**src/rtl/ml_frame_pkg.sv**
```systemverilog
// ml_frame_pkg
//   Shared definitions for the ML harness receive framing stage:
//   decoder state encoding, error cause codes and the default
//   start-of-frame byte.
package ml_frame_pkg;

  typedef enum logic [2:0] {
    ST_IDLE = 3'd0,
    ST_CMD  = 3'd1,
    ST_LEN  = 3'd2,
    ST_DATA = 3'd3,
    ST_CHK  = 3'd4,
    ST_HOLD = 3'd5
  } state_t;

  localparam logic [1:0] ERR_NONE  = 2'd0;
  localparam logic [1:0] ERR_LEN   = 2'd1;
  localparam logic [1:0] ERR_CHK   = 2'd2;
  localparam logic [1:0] ERR_ABORT = 2'd3;

  localparam logic [7:0] SOF_DEFAULT = 8'hA5;

endpackage

```
**src/rtl/ml_frame_buffer.sv**
```systemverilog
// ml_frame_buffer
//   MAX_LEN x 8 payload store: one write port, one registered read port.
//   Reads at or beyond the current frame length (rlen) return 8'h00.
//   Ports:
//     clk, rst_n         clock, async active-low reset (read register only)
//     we, waddr, wdata   write strobe, address, data
//     raddr, rlen        read address, current frame length
//     rdata              registered read data
module ml_frame_buffer #(
  parameter int MAX_LEN = 16
) (
  input  logic       clk,
  input  logic       rst_n,
  input  logic       we,
  input  logic [7:0] waddr,
  input  logic [7:0] wdata,
  input  logic [7:0] raddr,
  input  logic [7:0] rlen,
  output logic [7:0] rdata
);

  localparam int AW = (MAX_LEN > 1) ? $clog2(MAX_LEN) : 1;
  localparam logic [7:0] MAX8 = 8'(MAX_LEN);

  logic [7:0] mem [MAX_LEN];

  // Payload storage is deliberately not reset.
  always_ff @(posedge clk) begin
    if (we && (waddr < MAX8)) begin
      mem[waddr[AW-1:0]] <= wdata;
    end
  end

  // The MAX8 guard keeps a non power-of-two depth from indexing past the array.
  always_ff @(posedge clk or negedge rst_n) begin
    if (!rst_n) begin
      rdata <= 8'h00;
    end else if ((raddr < rlen) && (raddr < MAX8)) begin
      rdata <= mem[raddr[AW-1:0]];
    end else begin
      rdata <= 8'h00;
    end
  end

endmodule

```
**src/rtl/ml_frame_decoder.sv**
```systemverilog
// ml_frame_decoder
//   Receive framing stage: parses SOF, CMD, LEN, payload, CHK from the SPI
//   byte stream, checks CHK = XOR(CMD, LEN, payload) and holds the frame
//   for the model loader.
//   Handshake: o_frame_valid stays high from the cycle after the CHK byte
//   until the cycle after an edge that samples o_frame_valid && i_frame_ready;
//   o_cmd, o_len and the payload are stable for that whole interval.
//   Ports:
//     clk, i_Rst_L                 clock, async active-low reset
//     i_rx_dv, i_rx_byte, i_cs_n   byte strobe/data, synchronised chip select
//     o_frame_valid, i_frame_ready frame handshake
//     o_cmd, o_len                 held frame header
//     i_rd_addr, o_rd_data         payload read port (1-cycle latency)
//     o_err, o_err_code            error pulse and cause
//     o_overrun                    byte dropped while a frame was held
//     o_busy                       decoder not idle
module ml_frame_decoder
  import ml_frame_pkg::*;
#(
  parameter int         MAX_LEN = 16,
  parameter logic [7:0] SOF     = SOF_DEFAULT
) (
  input  logic       clk,
  input  logic       i_Rst_L,
  input  logic       i_rx_dv,
  input  logic [7:0] i_rx_byte,
  input  logic       i_cs_n,
  output logic       o_frame_valid,
  input  logic       i_frame_ready,
  output logic [7:0] o_cmd,
  output logic [7:0] o_len,
  input  logic [7:0] i_rd_addr,
  output logic [7:0] o_rd_data,
  output logic       o_err,
  output logic [1:0] o_err_code,
  output logic       o_overrun,
  output logic       o_busy
);

  localparam logic [7:0] MAX8 = 8'(MAX_LEN);

  state_t     state;
  logic [7:0] xor_q;
  logic [7:0] widx;
  logic [7:0] widx_nxt;
  logic       in_frame;
  logic       abort;
  logic       buf_we;

  // Chip select only matters between SOF and the checksum byte.
  assign in_frame = (state == ST_CMD) || (state == ST_LEN) ||
                    (state == ST_DATA) || (state == ST_CHK);
  assign abort    = in_frame && i_cs_n;
  assign widx_nxt = widx + 8'd1;
  assign buf_we   = (state == ST_DATA) && i_rx_dv && !abort;

  assign o_frame_valid = (state == ST_HOLD);
  assign o_busy        = (state != ST_IDLE);

  always_ff @(posedge clk or negedge i_Rst_L) begin
    if (!i_Rst_L) begin
      state      <= ST_IDLE;
      xor_q      <= 8'h00;
      widx       <= 8'h00;
      o_cmd      <= 8'h00;
      o_len      <= 8'h00;
      o_err      <= 1'b0;
      o_err_code <= ERR_NONE;
      o_overrun  <= 1'b0;
    end else begin
      o_err      <= 1'b0;
      o_err_code <= ERR_NONE;
      o_overrun  <= 1'b0;
      if (abort) begin
        // Abort beats a byte arriving in the same cycle.
        o_err      <= 1'b1;
        o_err_code <= ERR_ABORT;
        state      <= ST_IDLE;
      end else begin
        case (state)
          ST_IDLE: begin
            if (i_rx_dv && (i_rx_byte == SOF)) state <= ST_CMD;
          end
          ST_CMD: begin
            if (i_rx_dv) begin
              o_cmd <= i_rx_byte;
              xor_q <= i_rx_byte;
              state <= ST_LEN;
            end
          end
          ST_LEN: begin
            if (i_rx_dv) begin
              if ((i_rx_byte == 8'h00) || (i_rx_byte > MAX8)) begin
                o_err      <= 1'b1;
                o_err_code <= ERR_LEN;
                state      <= ST_IDLE;
              end else begin
                o_len <= i_rx_byte;
                xor_q <= xor_q ^ i_rx_byte;
                widx  <= 8'h00;
                state <= ST_DATA;
              end
            end
          end
          ST_DATA: begin
            if (i_rx_dv) begin
              xor_q <= xor_q ^ i_rx_byte;
              widx  <= widx_nxt;
              if (widx_nxt == o_len) state <= ST_CHK;
            end
          end
          ST_CHK: begin
            if (i_rx_dv) begin
              if (i_rx_byte == xor_q) begin
                state <= ST_HOLD;
              end else begin
                o_err      <= 1'b1;
                o_err_code <= ERR_CHK;
                state      <= ST_IDLE;
              end
            end
          end
          ST_HOLD: begin
            // Bytes are never accepted here, even on the handshake edge.
            if (i_rx_dv) o_overrun <= 1'b1;
            if (i_frame_ready) state <= ST_IDLE;
          end
          default: state <= ST_IDLE;
        endcase
      end
    end
  end

  ml_frame_buffer #(
    .MAX_LEN (MAX_LEN)
  ) u_buf (
    .clk   (clk),
    .rst_n (i_Rst_L),
    .we    (buf_we),
    .waddr (widx),
    .wdata (i_rx_byte),
    .raddr (i_rd_addr),
    .rlen  (o_len),
    .rdata (o_rd_data)
  );

endmodule

```
**config.mk**
```make
export PLATFORM = asap7
export DESIGN_NAME = ml_frame_decoder
export DESIGN_NICKNAME = d
export VERILOG_FILES = /design/src/rtl/ml_frame_pkg.sv /design/src/rtl/ml_frame_buffer.sv /design/src/rtl/ml_frame_decoder.sv
export SDC_FILE = /design/constraint.sdc
export NUM_CORES = 1
export LEC_CHECK = 0
export BUFFER_PORTS_ARGS = -buffer_cell BUFx3_ASAP7_75t_R
export CELL_PAD_IN_SITES_DETAIL_PLACEMENT = 1
export CELL_PAD_IN_SITES_GLOBAL_PLACEMENT = 1
export CORE_ASPECT_RATIO = 1.1
export CORE_MARGIN = 1
export CORE_UTILIZATION = 40
export CORNER = TC
export DETAILED_ROUTE_END_ITERATION = 16
export PLACE_DENSITY_LB_ADDON = 0.1
export SLEW_MARGIN = 20
export SYNTH_ARGS = -nofsm -noshare
export SYNTH_HDL_FRONTEND = slang
export SYNTH_SLANG_ARGS = --single-unit
```
**constraint.sdc**
```tcl
# times in ps, capacitances in fF
create_clock -name clk -period 410 [get_ports clk]
set_clock_uncertainty 20 [all_clocks]
set_input_delay 20.5 -clock clk [delete_from_list [all_inputs] [get_ports clk]]
set_output_delay 20.5 -clock clk [all_outputs]
set_load 2 [all_outputs]
```
==> results.sh, run 1 <==
export IMPL_status="finished clean"
export IMPL_drcViolationCount=0
export IMPL_slowest_stage="DFFASRHQNx1"
export IMPL_path_cells="NOR2x1 > AND4x1 > BUFx3 > AND4x1 > BUFx3 > NAND2x1 > AO21x1"
export IMPL_dr_wl_m4_um=170
export IMPL_final_cells=1299
export IMPL_fp_dieW_um=19.2
export IMPL_cp_arrival_ps=424
export IMPL_switching_share_pct=31.7
export IMPL_synth_top_area_share_pct=28.6
export IMPL_avgSynthCellArea_um2=0.127
export IMPL_ys_ff_latch=175
export IMPL_synth_ff_type="DFFHQNx1"
export IMPL_grt_overflow_total=0
export IMPL_synth_area_um2=131
export IMPL_dieArea_um2=403
export IMPL_worstMarginPinSlew_ps=166
export IMPL_clock_path_buffers=2
export IMPL_num_vias=9224
export IMPL_synth_comb_area_leader="simple AND/OR/NAND/NOR gates"
export IMPL_final_fill_count=2108
export IMPL_slew_headroom_pct=48.0
export IMPL_fmax_mhz=2730
export IMPL_power_switching_mw=0.467
export IMPL_post_route_min_period_ps=366
export IMPL_m2_length_um=1320
export IMPL_place_ws_ps=54.0
export IMPL_synth_xor_area_share_pct=2.35
export IMPL_die_h_um=20.9
export IMPL_pwr_share_comb_pct=27.9
export IMPL_grt_pass1_wl_um=4690
export IMPL_final_cell_mix="141 x NAND2x1, 128 x DFFHQNx1, 123 x INVx1, 102 x AO21x1, 86 x AND3x1"
export IMPL_finalCritPeriodShare_pct=89.3
export IMPL_fin_nets=1169
export IMPL_synth_compound_area_share_pct=22.3
export IMPL_synth_warnings=1
export IMPL_yosys_area_top_type="DFFHQNx1"
export IMPL_async_flop_share_pct=26.9
export IMPL_leakagePower_nw=133
export IMPL_drive_gt1_share_pct=31.7
export IMPL_io_buffers=50
export IMPL_avgRoutedWirePerCell_um=2.33
export IMPL_rows=69
export IMPL_crit_buf_inv=2
export IMPL_fin_util_pct=46.3
export IMPL_min_path_type="input port to flop"
export IMPL_synth_simple_gate_area_share_pct=24.0
export IMPL_globalRouteTotalUtil_pct=9.30
export IMPL_clock_latency_ps=87
export IMPL_synthAdderAreaFrac_pct=0.101
export IMPL_maxCapViolCount=0
export IMPL_layout_commonest_cell="NAND2x1"
export IMPL_tns_ps=0
export IMPL_clock_root_buffer="BUFx4"
export IMPL_dpl_hpwl_um=1910
export IMPL_ant_nets=0
export IMPL_wirelength_um=3020
export IMPL_syn_inst=1029
export IMPL_cellPowerDensity_nw_per_um2=9960
export IMPL_route_m3_wl_um=1490
export IMPL_slew_violations=0
export IMPL_first_iter_violations=200
export IMPL_core_um2=320
export IMPL_power_frac_clock_pct=30.4
export IMPL_diodes=0
export IMPL_critPathRequiredTime_ps=469
export IMPL_start_util_pct=40.8
export IMPL_dp_cells=1211
export IMPL_ioPinCount=51
export IMPL_crit_type="flop to flop"
export IMPL_cts_buffers=17
export IMPL_syn_to_final_growth_pct=13.4
export IMPL_end_kind="flop"
export IMPL_hold_violations=0
export IMPL_setup_slack_ps=44.1
export IMPL_top_layer_used="M5"
export IMPL_cts_setup_buffers=0
export IMPL_critPathMaxFanout=36
export IMPL_setup_viol=0
export IMPL_peakVddDrop_mv=3.60
export IMPL_p_int_mw=1.01
export IMPL_ys_seq_area_share_pct=42.3
export IMPL_start_kind="flop"
export IMPL_cts_sinks=175
export IMPL_crit_family="simple AND/OR/NAND/NOR gates"
export IMPL_post_drt_via_cell_ratio=7.10
export IMPL_tritoncts="built"
export IMPL_worst_path_largest_cell_delay_ps=65
export IMPL_p_seq_share_pct=41.7
export IMPL_firstDrtPassIters=4
export IMPL_synthTopCellsByArea="DFFHQNx1 29%, DFFASRHQNx1 14%, NAND2x1 9.5%"
export IMPL_clkTransAtPathRegs_ps=19
export IMPL_grt_max_degree=71
export IMPL_first_global_vias=8714
export IMPL_rsz0062_at_grt="false"
export IMPL_htreeDepth=4
export IMPL_power_mw=1.47
export IMPL_yosysUniqueCellTypes=35
export IMPL_place_gp_congestion=0.540
[worst reg2reg max path: cells and delay by family (launching register included)]
family	cells	stage delay, ps
compound gates	1	31
buf+inv	2	79
flops	1	65
simple gates	4	162
[power groups by stage]
stage               sequential (mW)  combinational [mW]  clock [mW]
floorplan                     0.619               0.332           0
global placement              0.632               0.399           0
detailed placement            0.632               0.400           0
CTS                           0.616               0.411       0.452
global route                  0.619               0.432       0.468
finish                        0.614               0.411       0.448
[cells by family after synthesis]
logic type | after synthesis
AND/OR/NAND/NOR | 349
AO/OA/AOI/OAI | 282
buffers and inverters | 202
flip-flops | 175
XOR/XNOR | 19
adder cells (fa/ha/maj) | 1
other | 1
[area by class of cell]
class                           instances  area, um2  share of cell area (%)
Clock inverter                         13       2.45                    1.65
Sequential cell                       175       55.1                    37.2
Timing Repair Buffer                  133       11.4                    7.68
Tie cell                               47       2.06                    1.39
Clock buffer                           19       4.01                    2.71
Tap cell                              138       4.02                    2.72
Multi-Input combinational cell        651       63.6                    43.0
Inverter                              123       5.38                    3.63
[worst paths after layout]
check                                startpoint  cells past startpoint                   endpoint  slack (ps)
hold / removal                     i_rd_addr[2]                      4   u_buf.rdata[6]$_DFF_PN0_           3
max in group asynchronous               i_Rst_L                     10        widx[3]$_DFFE_PN0P_         242
setup / recovery           state[0]$_DFFE_PN0P_                      7  u_buf.mem[0][2]$_DFFE_PP_          44
min in group asynchronous               i_Rst_L                      8   u_buf.rdata[3]$_DFF_PN0_          18
hold reg to reg            state[2]$_DFFE_PN0P_                      1       state[2]$_DFFE_PN0P_          40
setup reg to reg           state[0]$_DFFE_PN0P_                      7  u_buf.mem[0][2]$_DFFE_PP_          44
[stage by stage]
step                area (um2)  hold WS, ps
floorplan                  133        -20.7
global placement           137         27.0
detailed placement         137         26.2
CTS                        147       0.0239
global route               148        0.563
finish                     148         3.19
[sequential cells by signal, summed over array words and instances (netlist names)]
signal       cells
u_buf.mem      128
o_cmd            8
o_len            8
u_buf.rdata      8
widx             8
xor_q            8
state            3
o_err_code       2
o_err            1
o_overrun        1
[cell usage after synthesis, types with 2 or more instances]
cell         number
AO21x1          102
XNOR2x2          12
AO211x2           2
OR5x1             2
OR2x2             7
OAI21x1          12
OR3x1            48
AO32x1            4
AND3x1           86
BUFx4f            3
OR4x1            13
BUFx6f            3
INVx1           123
DFFASRHQNx1      47
AO22x1            3
OA211x2          75
OA21x2           79
AOI21x1           3
NOR2x1           22
OR3x2             2
DFFHQNx1        128
BUFx3            15
AND2x2           14
NAND2x1         141
BUFx2            58
NAND2x2           4
XOR2x2            6
AND4x1            8
[routing by layer]
metal	vias up	GRT usage [%]
M1	3645	-
M2	5224	22.2
M3	320	19.3
M4	35	1.95
M5	0	1.59
M6	0	0
M7	-	0
[repair_timing]
| item | 4_1_cts | 5_1_grt |
|---|---|---|
| endpoints found under the setup margin | 0 | 0 |
| hold endpoints to repair | 216 | 9 |
| hold buffers | 50 | 4 |
| gates resized for setup | 0 | 0 |
Power figures use the tool's default switching activity.
==> inputs of run 2 (changes only) <==
- ABC_CLOCK_PERIOD_IN_PS: not set -> 410
- CELL_PAD_IN_SITES_DETAIL_PLACEMENT: 1 -> not set
- CELL_PAD_IN_SITES_GLOBAL_PLACEMENT: 1 -> not set
- CORE_UTILIZATION: 40 -> 35
==> run 2 against run 1 <==
Final area is 0.69% lower. Count of clock-buffer cells in the layout is 2 higher. Clock power hardly changed. Routed wire length rose by 1.5%. Global-route usage decreased by 1.1 points. Sequential share of layout area rose by 0.26 points. Non-clock buffer count decreased by 4. Register-to-register slack got worse by 15 ps. Critical path type unchanged. Largest cell class unchanged.
==> results.sh, run 2 (synthesis gave the netlist of run 1 again) <==
export IMPL_globalRouteTotalUtil_pct=8.24
export IMPL_final_cell_mix="141 x NAND2x1, 128 x DFFHQNx1, 123 x INVx1, 102 x AO21x1, 86 x AND3x1"
export IMPL_path_cells="INVx1 > AND4x1 > BUFx6f > AND4x1 > BUFx3 > NAND2x1 > AO21x1"
export IMPL_die_h_um=22.3
export IMPL_status="finished clean"
export IMPL_post_drt_via_cell_ratio=7.10
export IMPL_clock_path_buffers=2
export IMPL_cts_buffers=17
export IMPL_critPathRequiredTime_ps=471
export IMPL_syn_to_final_growth_pct=12.7
export IMPL_grt_overflow_total=0
export IMPL_slew_headroom_pct=49.6
export IMPL_ant_nets=0
export IMPL_wirelength_um=3070
export IMPL_power_switching_mw=0.462
export IMPL_critPathMaxFanout=36
export IMPL_first_iter_violations=199
export IMPL_crit_path_frequent_cell="AND4x1"
export IMPL_fp_dieW_um=20.4
export IMPL_dieArea_um2=454
export IMPL_dp_cells=1216
export IMPL_end_kind="flop"
export IMPL_p_int_mw=1.01
export IMPL_layout_commonest_cell="NAND2x1"
export IMPL_worst_path_largest_cell_delay_ps=63
export IMPL_clkTransAtPathRegs_ps=18
export IMPL_htreeDepth=4
export IMPL_drcViolationCount=0
export IMPL_clock_latency_ps=88
export IMPL_grt_pass1_wl_um=4640
export IMPL_maxCapViolCount=0
export IMPL_final_cells=1305
export IMPL_avgRoutedWirePerCell_um=2.35
export IMPL_ioPinCount=51
export IMPL_rsz0062_at_grt="false"
export IMPL_crit_type="flop to flop"
export IMPL_cellPowerDensity_nw_per_um2=10000
export IMPL_p_seq_share_pct=41.4
export IMPL_cts_setup_buffers=0
export IMPL_rows=74
export IMPL_post_route_min_period_ps=380
export IMPL_pwr_share_comb_pct=28.1
export IMPL_min_path_type="input port to flop"
export IMPL_place_gp_congestion=0.531
export IMPL_slew_violations=0
export IMPL_slowest_stage="DFFASRHQNx1"
export IMPL_fmax_mhz=2630
export IMPL_tritoncts="built"
export IMPL_dpl_hpwl_um=1930
export IMPL_peakVddDrop_mv=3.09
export IMPL_io_buffers=50
export IMPL_power_frac_clock_pct=30.5
export IMPL_switching_share_pct=31.4
export IMPL_fin_hold_ws_ps=9.38
export IMPL_num_vias=9271
export IMPL_fin_nets=1165
export IMPL_largest_register_ffs=128
export IMPL_power_mw=1.47
export IMPL_setup_viol=0
export IMPL_start_util_pct=35.6
export IMPL_core_um2=367
export IMPL_first_global_vias=8300
export IMPL_final_area_um2=147
export IMPL_start_kind="flop"
export IMPL_tns_ps=0
export IMPL_finalCritPeriodShare_pct=92.8
export IMPL_leakagePower_nw=132
export IMPL_cts_sinks=175
export IMPL_worstMarginPinSlew_ps=161
export IMPL_diodes=0
export IMPL_drive_gt1_share_pct=31.5
export IMPL_grt_max_degree=48
export IMPL_firstDrtPassIters=4
export IMPL_placed_cell_area_um2=137
export IMPL_hold_violations=0
export IMPL_clock_root_buffer="BUFx4"
export IMPL_cp_arrival_ps=441
## run 2: changes by cell type in the layout (fill, tap and decap cells not counted), moves of 2 or more
cell	before	now
INVx4	2	0
BUFx3	75	69
INVx6	2	5
BUFx4f	0	2
BUFx10	17	19
INVx3	0	2
CKINVDCx5p33	4	0
## run 2: worst paths after layout
check | from | to | slack (ps) | cells past startpoint
max | state[1]$_DFFE_PN0P_ | u_buf.mem[6][1]$_DFFE_PP_ | 30 | 7
min | i_rd_addr[7] | u_buf.rdata[5]$_DFF_PN0_ | 9 | 6
max reg2reg | state[1]$_DFFE_PN0P_ | u_buf.mem[6][1]$_DFFE_PP_ | 30 | 7
min reg2reg | u_buf.mem[12][4]$_DFFE_PP_ | u_buf.mem[12][4]$_DFFE_PP_ | 45 | 2
max in group asynchronous | i_Rst_L | xor_q[5]$_DFFE_PN0P_ | 231 | 9
min in group asynchronous | i_Rst_L | u_buf.rdata[1]$_DFF_PN0_ | 16 | 7
## run 2: power groups by stage
stage | clock network [mW] | registers, mW | logic, mW
CTS | 0.455 | 0.612 | 0.414
floorplan | 0 | 0.619 | 0.332
global route | 0.471 | 0.614 | 0.436
global placement | 0 | 0.628 | 0.404
finish | 0.449 | 0.611 | 0.414
detailed placement | 0 | 0.628 | 0.403
## run 2: cell type report
| class | count | area [um2] |
|---|---|---|
| sequential | 175 | 55.1 |
| multi-input combinational | 651 | 63.6 |
| tap | 148 | 4.32 |
| tie | 47 | 2.06 |
| clock buffer | 21 | 4.24 |
| clock inverter | 11 | 1.39 |
| fill | 1844 | 220 |
| timing repair buffer | 129 | 10.9 |
| inverter | 123 | 5.38 |
## run 2: repair_timing
item | 4_1_cts | 5_1_grt
hold buffers | 53 | 2
hold endpoints to repair | 217 | 20
setup endpoints to repair | 0 | 0
gates resized for setup | 0 | 0
## run 2: worst max-delay path: cells and delay by family, from the launching register on
| family | cells | cell delay (ps) |
|---|---|---|
| buffers and inverters | 3 | 106 |
| DFF | 1 | 63 |
| and+or+nand+nor | 3 | 133 |
| AOI/OAI and AO/OA | 1 | 30 |
## run 2: per-layer routing
metal | share of wire (%) | global-route usage (%) | vias up | wire length, um
M1 | - | - | 3638 | -
M2 | 43 | 19.3 | 5272 | 1300
M3 | 51 | 17.1 | 325 | 1570
M4 | 4.9 | 1.80 | 36 | 150
M5 | 1.4 | 1.74 | 0 | 42
M6 | 0 | 0 | 0 | 0
M7 | 0 | 0 | - | 0
## run 2: stage by stage
step | setup WS (ps) | utilization, %
2_1_floorplan | 74.0 | -
3_3_place_gp | 42.3 | 37.3
3_5_place_dp | 36.8 | 37.3
4_1_cts | 31.1 | 39.9
5_1_grt | 12.2 | 40.1
6_report | 29.5 | 40.1
==> inputs of run 3 (changes only) <==
- GPL_TIMING_DRIVEN: not set -> 0
==> run 3 against run 2 <==
Count of clock-buffer cells in the layout up 1. Via count is 4.4% higher. Sequential share of layout area down 0.98 points. Sequential power about the same. Highest routed layer unchanged.
==> results.sh, run 3 (synthesis gave the netlist of run 1 again) <==
export IMPL_grt_pass1_wl_um=5060
export IMPL_num_vias=9677
export IMPL_rows=74
export IMPL_hold_violations=0
export IMPL_cts_buffers=17
export IMPL_ioPinCount=51
export IMPL_grt_overflow_total=0
export IMPL_power_mw=1.51
export IMPL_setup_viol=0
export IMPL_ant_nets=0
export IMPL_die_h_um=22.3
export IMPL_min_path_type="input port to flop"
export IMPL_maxCapViolCount=0
export IMPL_tns_ps=0
export IMPL_largest_register_ffs=128
export IMPL_clock_latency_ps=90
export IMPL_drive_gt1_share_pct=33.9
export IMPL_critPathRequiredTime_ps=458
export IMPL_place_gp_congestion=0.578
export IMPL_start_kind="flop"
export IMPL_htreeDepth=4
export IMPL_dpl_hpwl_um=2420
export IMPL_clock_root_buffer="BUFx4"
export IMPL_post_route_min_period_ps=382
export IMPL_wirelength_um=3470
export IMPL_rsz0062_at_grt="false"
export IMPL_tritoncts="built"
export IMPL_slew_headroom_pct=69.4
export IMPL_final_area_um2=151
export IMPL_layout_commonest_cell="NAND2x1"
export IMPL_start_util_pct=35.6
export IMPL_fin_util_pct=41.2
export IMPL_fp_dieW_um=20.4
export IMPL_postCtsResizedCells=0
export IMPL_avgRoutedWirePerCell_um=2.57
export IMPL_globalRouteTotalUtil_pct=9.23
export IMPL_cellPowerDensity_nw_per_um2=10000
export IMPL_leakagePower_nw=138
export IMPL_syn_to_final_growth_pct=15.7
export IMPL_io_buffers=48
export IMPL_slew_violations=0
export IMPL_worstMarginPinSlew_ps=98.0
export IMPL_critPathMaxFanout=10
export IMPL_dieArea_um2=454
export IMPL_finalCritPeriodShare_pct=93.2
export IMPL_status="finished clean"
export IMPL_clkTransAtPathRegs_ps=18
export IMPL_firstDrtPassIters=4
export IMPL_first_iter_violations=227
export IMPL_final_cells=1348
export IMPL_final_fill_count=1885
export IMPL_dp_cells=1271
export IMPL_final_cell_mix="141 x NAND2x1, 128 x DFFHQNx1, 123 x INVx1, 102 x AO21x1, 101 x BUFx2"
export IMPL_post_drt_via_cell_ratio=7.18
export IMPL_fmax_mhz=2620
export IMPL_crit_type="flop to flop"
export IMPL_cp_arrival_ps=431
export IMPL_placed_cell_area_um2=141
export IMPL_first_global_vias=8577
export IMPL_core_um2=367
export IMPL_fin_nets=1208
export IMPL_diodes=0
export IMPL_grt_max_degree=48
export IMPL_end_kind="flop"
export IMPL_peakVddDrop_mv=2.91
export IMPL_cts_sinks=175
export IMPL_clock_path_buffers=2
export IMPL_drcViolationCount=0
run 3: changes by cell type in the layout (fill, tap and decap cells not counted), sizes merged:
| cell | delta |
|---|---|
| INV | -3 |
| CKINVDC | +2 |
| BUF | +44 |
run 3: timing repair:
item / CTS / global route
hold buffers: 40 / 3
hold endpoints to repair: 146 / 20
setup buffers: 0 / 0
run 3: path summary, 6_finish.rpt:
kind | startpoint | to | slack [ps] | cells after the start
min reg2reg | u_buf.mem[10][5]$_DFFE_PP_ | u_buf.mem[10][5]$_DFFE_PP_ | 45 | 2
max reg2reg | state[1]$_DFFE_PN0P_ | o_len[3]$_DFFE_PN0P_ | 28 | 7
min in group asynchronous | i_Rst_L | u_buf.rdata[6]$_DFF_PN0_ | 16 | 7
min | i_rx_byte[6] | u_buf.mem[6][6]$_DFFE_PP_ | 5 | 5
max in group asynchronous | i_Rst_L | o_cmd[4]$_DFFE_PN0P_ | 234 | 9
max | state[1]$_DFFE_PN0P_ | o_len[3]$_DFFE_PN0P_ | 28 | 7
run 3: layout make-up:
cell class                 count  area [um2]  area share (%)
clock inverter                10        1.63            1.08
sequential                   175        55.1            36.5
tap                          148        4.32            2.86
timing repair buffer          93        7.74            5.13
multi-input combinational    651        63.6            42.1
inverter                     123        5.38            3.56
tie                           47        2.06            1.36
buffer                        79        6.33            4.19
clock buffer                  22        4.77            3.16
run 3: stage by stage:
step                setup WS (ps)  hold WS (ps)
floorplan                    74.0         -20.7
global placement             29.0          23.6
detailed placement           33.3          23.5
CTS                          27.7         0.965
global route                 14.4          1.39
finish                       27.8          5.35
run 3: critical path, stage by stage (launching register included):
cell and delay (ps):
DFFASRHQNx1 75, INVx1 36, NAND2x1 44, OR4x1 57
OR3x1 51, BUFx3 38, NAND2x1 14, OA21x2 24
run 3: per-layer routing:
metal	global-route usage, %	wire [um]
M2	22.1	1480
M3	19.1	1750
M4	2.20	202
M5	1.40	39
M6	0	0
M7	0	0
run 3: report_power, final:
group	internal, mW	total [mW]	leakage [nW]	switching (mW)
Combinational	0.221	0.429	94.1	0.208
Clock	0.258	0.473	8.46	0.215
Sequential	0.565	0.608	35.5	0.0428
